**src/rtl/image_capture_ctrl_pkg.sv**
```systemverilog
// Shared constants, state type and pixel helper for the image capture front end.
package image_capture_ctrl_pkg;

   localparam int unsigned IMG_W   = 32;
   localparam int unsigned IMG_PIX = IMG_W * IMG_W;
   localparam int unsigned IDX_W   = $clog2(IMG_PIX);

   localparam logic [3:0] TIMEOUT_DIGIT = 4'hF;

   typedef enum logic [1:0] {
      ST_FILL = 2'd0,
      ST_KICK = 2'd1,
      ST_WAIT = 2'd2,
      ST_DONE = 2'd3
   } cap_state_t;

   typedef logic [IDX_W-1:0] pix_idx_t;

   function automatic logic thresh_bit(input logic [7:0] pix, input logic [7:0] thresh);
      return (pix >= thresh);
   endfunction

endpackage

```
**src/rtl/image_capture_ctrl_bit_buffer.sv**
```systemverilog
// 1024-bit bitmap store: indexed single-bit write, whole-buffer clear, write freeze.
module image_bit_buffer
   import image_capture_ctrl_pkg::*;
(
   input  logic               clk,
   input  logic               iRst_n,
   input  logic               i_clr,
   input  logic               i_freeze,
   input  logic               i_wr_en,
   input  pix_idx_t           i_wr_idx,
   input  logic               i_wr_bit,
   output logic [IMG_PIX-1:0] o_bits
);

   logic [IMG_PIX-1:0] r_bits;

   always_ff @(posedge clk) begin
      if (!iRst_n) begin
         r_bits <= '0;
      end else if (i_clr) begin
         r_bits <= '0;
      end else if (i_wr_en && !i_freeze) begin
         r_bits[i_wr_idx] <= i_wr_bit;
      end
   end

   assign o_bits = r_bits;

endmodule

```
**src/rtl/image_capture_ctrl.sv**
```systemverilog
// Thresholds a raster pixel stream into a 32x32 bitmap, runs the TPU on it and
// hands the classified digit to the consumer with a valid/ack handshake.
module image_capture_ctrl
   import image_capture_ctrl_pkg::*;
#(
   parameter logic [7:0]  THRESH  = 8'd128,
   parameter logic [19:0] TIMEOUT = 20'd1000000
) (
   input  logic               clk,
   input  logic               iRst_n,
   input  logic [7:0]         pix_data,
   input  logic               pix_valid,
   input  logic               pix_sof,
   output logic               pix_ready,
   output logic [IMG_PIX-1:0] input_image,
   output logic               tpu_ena,
   output logic               tpu_rst_n,
   input  logic [3:0]         tpu_num,
   input  logic               tpu_overflow,
   input  logic               tpu_done,
   output logic               result_valid,
   input  logic               result_ack,
   output logic [3:0]         digit,
   output logic               overflow,
   output logic               timeout,
   output logic               resync_err
);

   cap_state_t  r_state,   w_state_nxt;
   pix_idx_t    r_cnt,     w_cnt_nxt;
   logic [19:0] r_wdog,    w_wdog_nxt;
   logic [3:0]  r_digit,   w_digit_nxt;
   logic        r_ovf,     w_ovf_nxt;
   logic        r_timeout, w_timeout_nxt;
   logic        r_resync,  w_resync_nxt;

   logic        w_accept;
   pix_idx_t    w_wr_idx;
   logic        w_wr_bit;
   logic        w_clr;
   logic        w_freeze;
   logic        w_tpu_done;

   assign w_accept   = pix_valid && (r_state == ST_FILL);
   // A start-of-frame pixel always lands at index 0, restarting the raster.
   assign w_wr_idx   = pix_sof ? '0 : r_cnt;
   assign w_wr_bit   = thresh_bit(pix_data, THRESH);
   assign w_tpu_done = (tpu_done === 1'b1);
   assign w_clr      = (r_state == ST_DONE) && result_ack;
   assign w_freeze   = (r_state != ST_FILL);

   image_bit_buffer u_buf (
      .clk      (clk),
      .iRst_n   (iRst_n),
      .i_clr    (w_clr),
      .i_freeze (w_freeze),
      .i_wr_en  (w_accept),
      .i_wr_idx (w_wr_idx),
      .i_wr_bit (w_wr_bit),
      .o_bits   (input_image)
   );

   always_ff @(posedge clk) begin
      if (!iRst_n) begin
         r_state   <= ST_FILL;
         r_cnt     <= '0;
         r_wdog    <= '0;
         r_digit   <= '0;
         r_ovf     <= 1'b0;
         r_timeout <= 1'b0;
         r_resync  <= 1'b0;
      end else begin
         r_state   <= w_state_nxt;
         r_cnt     <= w_cnt_nxt;
         r_wdog    <= w_wdog_nxt;
         r_digit   <= w_digit_nxt;
         r_ovf     <= w_ovf_nxt;
         r_timeout <= w_timeout_nxt;
         r_resync  <= w_resync_nxt;
      end
   end

   always_comb begin
      w_state_nxt   = r_state;
      w_cnt_nxt     = r_cnt;
      w_wdog_nxt    = r_wdog;
      w_digit_nxt   = r_digit;
      w_ovf_nxt     = r_ovf;
      w_timeout_nxt = r_timeout;
      w_resync_nxt  = r_resync;
      pix_ready     = 1'b0;
      tpu_ena       = 1'b0;
      tpu_rst_n     = 1'b1;
      result_valid  = 1'b0;

      case (r_state)
         ST_FILL: begin
            pix_ready = 1'b1;
            if (w_accept) begin
               w_cnt_nxt = w_wr_idx + 1'b1;
               if (pix_sof && (r_cnt != '0)) begin
                  w_resync_nxt = 1'b1;
               end
               if (w_wr_idx == pix_idx_t'(IMG_PIX - 1)) begin
                  w_state_nxt = ST_KICK;
               end
            end
         end
         ST_KICK: begin
            tpu_ena     = 1'b1;
            tpu_rst_n   = 1'b0;
            w_state_nxt = ST_WAIT;
         end
         ST_WAIT: begin
            tpu_ena    = 1'b1;
            w_wdog_nxt = r_wdog + 20'd1;
            // A done flag arriving on the timeout cycle still counts as done.
            if (w_tpu_done) begin
               w_digit_nxt = tpu_num;
               w_ovf_nxt   = tpu_overflow;
               w_state_nxt = ST_DONE;
            end else if (r_wdog == TIMEOUT - 20'd1) begin
               w_digit_nxt   = TIMEOUT_DIGIT;
               w_timeout_nxt = 1'b1;
               w_state_nxt   = ST_DONE;
            end
         end
         ST_DONE: begin
            tpu_ena      = 1'b1;
            result_valid = 1'b1;
            if (result_ack) begin
               w_timeout_nxt = 1'b0;
               w_wdog_nxt    = '0;
               w_state_nxt   = ST_FILL;
            end
         end
         default: begin
            w_state_nxt = ST_FILL;
         end
      endcase
   end

   assign digit      = r_digit;
   assign overflow   = r_ovf;
   assign timeout    = r_timeout;
   assign resync_err = r_resync;

endmodule
```
**config.mk**
```make
export PLATFORM = asap7
export DESIGN_NAME = image_capture_ctrl
export DESIGN_NICKNAME = d
export VERILOG_FILES = /design/src/rtl/image_capture_ctrl_pkg.sv /design/src/rtl/image_capture_ctrl_bit_buffer.sv /design/src/rtl/image_capture_ctrl.sv
export SDC_FILE = /design/constraint.sdc
export NUM_CORES = 2
export LEC_CHECK = 0
export BUFFER_PORTS_ARGS = -buffer_cell BUFx2_ASAP7_75t_R
export CORE_MARGIN = 2.5
export CORE_UTILIZATION = 50
export CORNER = TC
export DETAILED_ROUTE_END_ITERATION = 8
export PLACE_DENSITY_LB_ADDON = 0.3
export SYNTH_ARGS = -nofsm -noshare
export SYNTH_HDL_FRONTEND = slang
export SYNTH_SLANG_ARGS = --single-unit
```
**constraint.sdc**
```tcl
# times in ps, capacitances in fF
create_clock -name clk -period 890 [get_ports clk]
set_clock_uncertainty 15 [all_clocks]
set_input_delay 178 -clock clk [delete_from_list [all_inputs] [get_ports clk]]
set_output_delay 178 -clock clk [all_outputs]
set_load 3 [all_outputs]
```
==> flow_summary.json <==
{
  "status": "finished, violations left",
  "violations": "slew limit",
  "fillCellCount": 7808,
  "postCtsSetupRepairBufs": 0,
  "critPathRequiredTime_ps": 970,
  "wl_per_cell_um": 3.92,
  "cts_resized": 0,
  "worst-path-stages": 6,
  "ys_seq_area_frac": 0.407,
  "crit_type": "input port to flip-flop",
  "worst_pin_slew_ps": 346,
  "ys_seq_elements": 1063,
  "post-place-ws_ps": 204,
  "endpoint_kind": "flip-flop",
  "cp-endpoint": "u_buf.o_bits[790]",
  "vias": 67288,
  "clk_pin_slew_worst_paths_ps": 21,
  "drt_iter0_drc": 2225,
  "syn_area_um2": 762,
  "peakVddDrop_mv": 2.01,
  "startpoint_type": "input port",
  "fin_total_pwr_mw": 2.61,
  "tritoncts": "done",
  "drc_errors": 0,
  "final_cell_area_um2": 828,
  "dieArea_mm2": 0.00194,
  "track_usage": 0.162,
  "r2r-start": "r_state[0]",
  "cpMaxStageDelayCell": "AND4x1",
  "drv_slew": 72,
  "slew_headroom": -0.0818,
  "cp_cell_sequence": "BUFx2 > INVx2 > AND4x1 > BUFx6f > AND3x1 > OA211x2",
  "max-cap-violations": 0,
  "finalSetupViolations": 0,
  "startpoint": "pix_sof",
  "critPathMaxFanout": 75,
  "h-tree-depth": 2,
  "path_buf_inv": 3,
  "initial_core_util": 0.506,
  "yosysWarningCount": 1,
  "gp_congestion": 0.586,
  "cts_buffers": 57,
  "synthFlopType": "DFFHQNx1",
  "synth_top_area_frac": 0.407,
  "period_share": 0.691,
  "die_y_um": 44.0,
  "grt_overflow_total": 0,
  "grt_max_degree": 162,
  "core-area_mm2": 0.00151,
  "syn_inst": 6367,
  "clock_latency_ps": 117,
  "layout-drive-gt1-share": 0.323,
  "period_minus_slack_ps": 615,
  "ys_top_cells_by_count": "1,063 x DFFHQNx1, 1,063 x INVx1, 896 x AND3x1",
  "fmax_mhz": 1630,
  "reg2reg_slack_ps": 290,
  "drtPass1Iterations": 6,
  "nNetsFinal": 6779,
  "finalSetupTns_ps": 0,
  "cts_sinks": 1063,
  "n_antenna_cell": 0,
  "hpwl_um": 18300,
  "crit_arrival_ps": 694,
  "grt_pass1_wl_um": 38400,
  "ant_nets": 0,
  "syn_nets": 6386,
  "pin_count": 1054,
  "grt_pass1_vias": 52940,
  "place_inst": 7055,
  "final_util": 0.550,
  "rsz0062_at_grt": "false",
  "placementRows": 143,
  "hold_buffers": 0,
  "wl_um": 28100,
  "reg2reg_to": "u_buf.o_bits[302]",
  "yosysUniqueCellTypes": 30,
  "synthArstFlopShare": 0,
  "finalWorstSetupSlack_ps": 275,
  "synthToLayoutAreaGrowth_pct": 8.63,
  "yosysTopAreaCell": "DFFHQNx1",
  "route.layer.m2.wl_um": 8650,
  "chipWidth_um": 44.0,
  "clock_path_buffers": 3,
  "wl_m3_um": 13100,
  "port_buffers": 1046,
  "whs_ps": 50.5,
  "power_density_mw_per_mm2": 3150,
  "fin_cells": 7166,
  "slowest_delay_ps": 124,
  "hold_violations": 0,
  "critPathTopFamily": "buffers and inverters",
  "cts_root_buffer": "BUFx8",
  "top_layer": "M7",
  "avgSynthCellArea_um2": 0.120,
  "hp-class": "flip-flop to flip-flop",
  "placed_area_um2": 801,
  "synth_area_leaders": "DFFHQNx1 41%, OA211x2 10%, AND3x1 10%, OR4x1 7.8%, BUFx2 7.8%",
  "route.m4.wl_um": 5100,
  "reg2reg_depth": 5,
  "leakage_nw": 850,
  "drt-vias-per-instance": 9.39
}
area by class of cell:
type                       instances  area (um2)  share of cell area
clock inverter                    17        2.16             0.00261
sequential                      1063         310               0.374
timing repair buffer            1184        92.7               0.112
inverter                        1064        46.6              0.0562
clock buffer                      90        23.3              0.0281
multi-input combinational       3390         343               0.414
tap                              358        10.4              0.0126
cells in the final DEF, fill, tap and decap left out, types with 4 or more instances in the layout:
master	Yosys	layout
AOI21x1	6	6
DFFHQNx1	1063	1063
BUFx10	0	22
AND2x2	18	18
AO21x1	82	81
NAND2x1	16	16
AND4x1	183	183
INVx1	1063	1063
BUFx3	34	99
BUFx24	0	8
INVx5	0	4
OA21x2	194	194
BUFx8	0	6
BUFx16f	0	52
AND5x1	20	20
OR3x1	313	313
OAI21x1	219	219
AND3x1	896	896
BUFx4f	0	12
AO32x1	4	4
OR5x1	131	131
OR2x2	12	12
BUFx6f	5	25
OR4x1	585	585
BUFx2	811	1050
INVx3	0	6
NOR2x1	22	22
OA211x2	674	674
NAND3x1	4	4
where the power goes:
group / total, mW / internal, mW / switching [mW]
logic: 0.105 / 0.0151 / 0.0891
registers: 1.42 / 1.41 / 0.00195
clock network: 1.09 / 0.557 / 0.533
total: 2.61 / 1.99 / 0.624
worst min path at each step:
| stage | from | to | slack (ps) | cells past startpoint |
|---|---|---|---|---|
| 4_1_cts | u_buf.o_bits[68] | u_buf.o_bits[68] | 51 | 2 |
| 6_report | u_buf.o_bits[940] | u_buf.o_bits[940] | 51 | 2 |
| 3_5_place_dp | u_buf.o_bits[68] | u_buf.o_bits[68] | 51 | 2 |
| 5_1_grt | u_buf.o_bits[734] | u_buf.o_bits[734] | 52 | 2 |
| 2_1_floorplan | u_buf.o_bits[669] | u_buf.o_bits[669] | 49 | 2 |
| 3_3_place_gp | u_buf.o_bits[152] | u_buf.o_bits[152] | 51 | 2 |
cells by family after synthesis:
| logic type | share of synthesized area |
|---|---|
| AO/OA/AOI/OAI | 0.176 |
| buffers and inverters | 0.144 |
| flip-flops | 0.407 |
| AND/OR/NAND/NOR | 0.274 |
metal layers:
layer,track usage,vias to the layer above
M2,0.352,35802
M3,0.318,7448
M5,0.0392,18
M7,0,-
M4,0.0833,912
M6,0.000406,2
M1,-,23106
tightest hold or removal path, cell delays in order, from the launching register on:
cell      delay [ps]
DFFHQNx1          55
OAI21x1            9
AND3x1            16
state kept, by name, indices dropped and copies added (netlist names):
name	cells
u_buf.o_bits	1024
r_wdog	20
r_cnt	10
digit	4
r_state	2
overflow	1
resync_err	1
timeout	1
(Power assumes the default switching activity.)
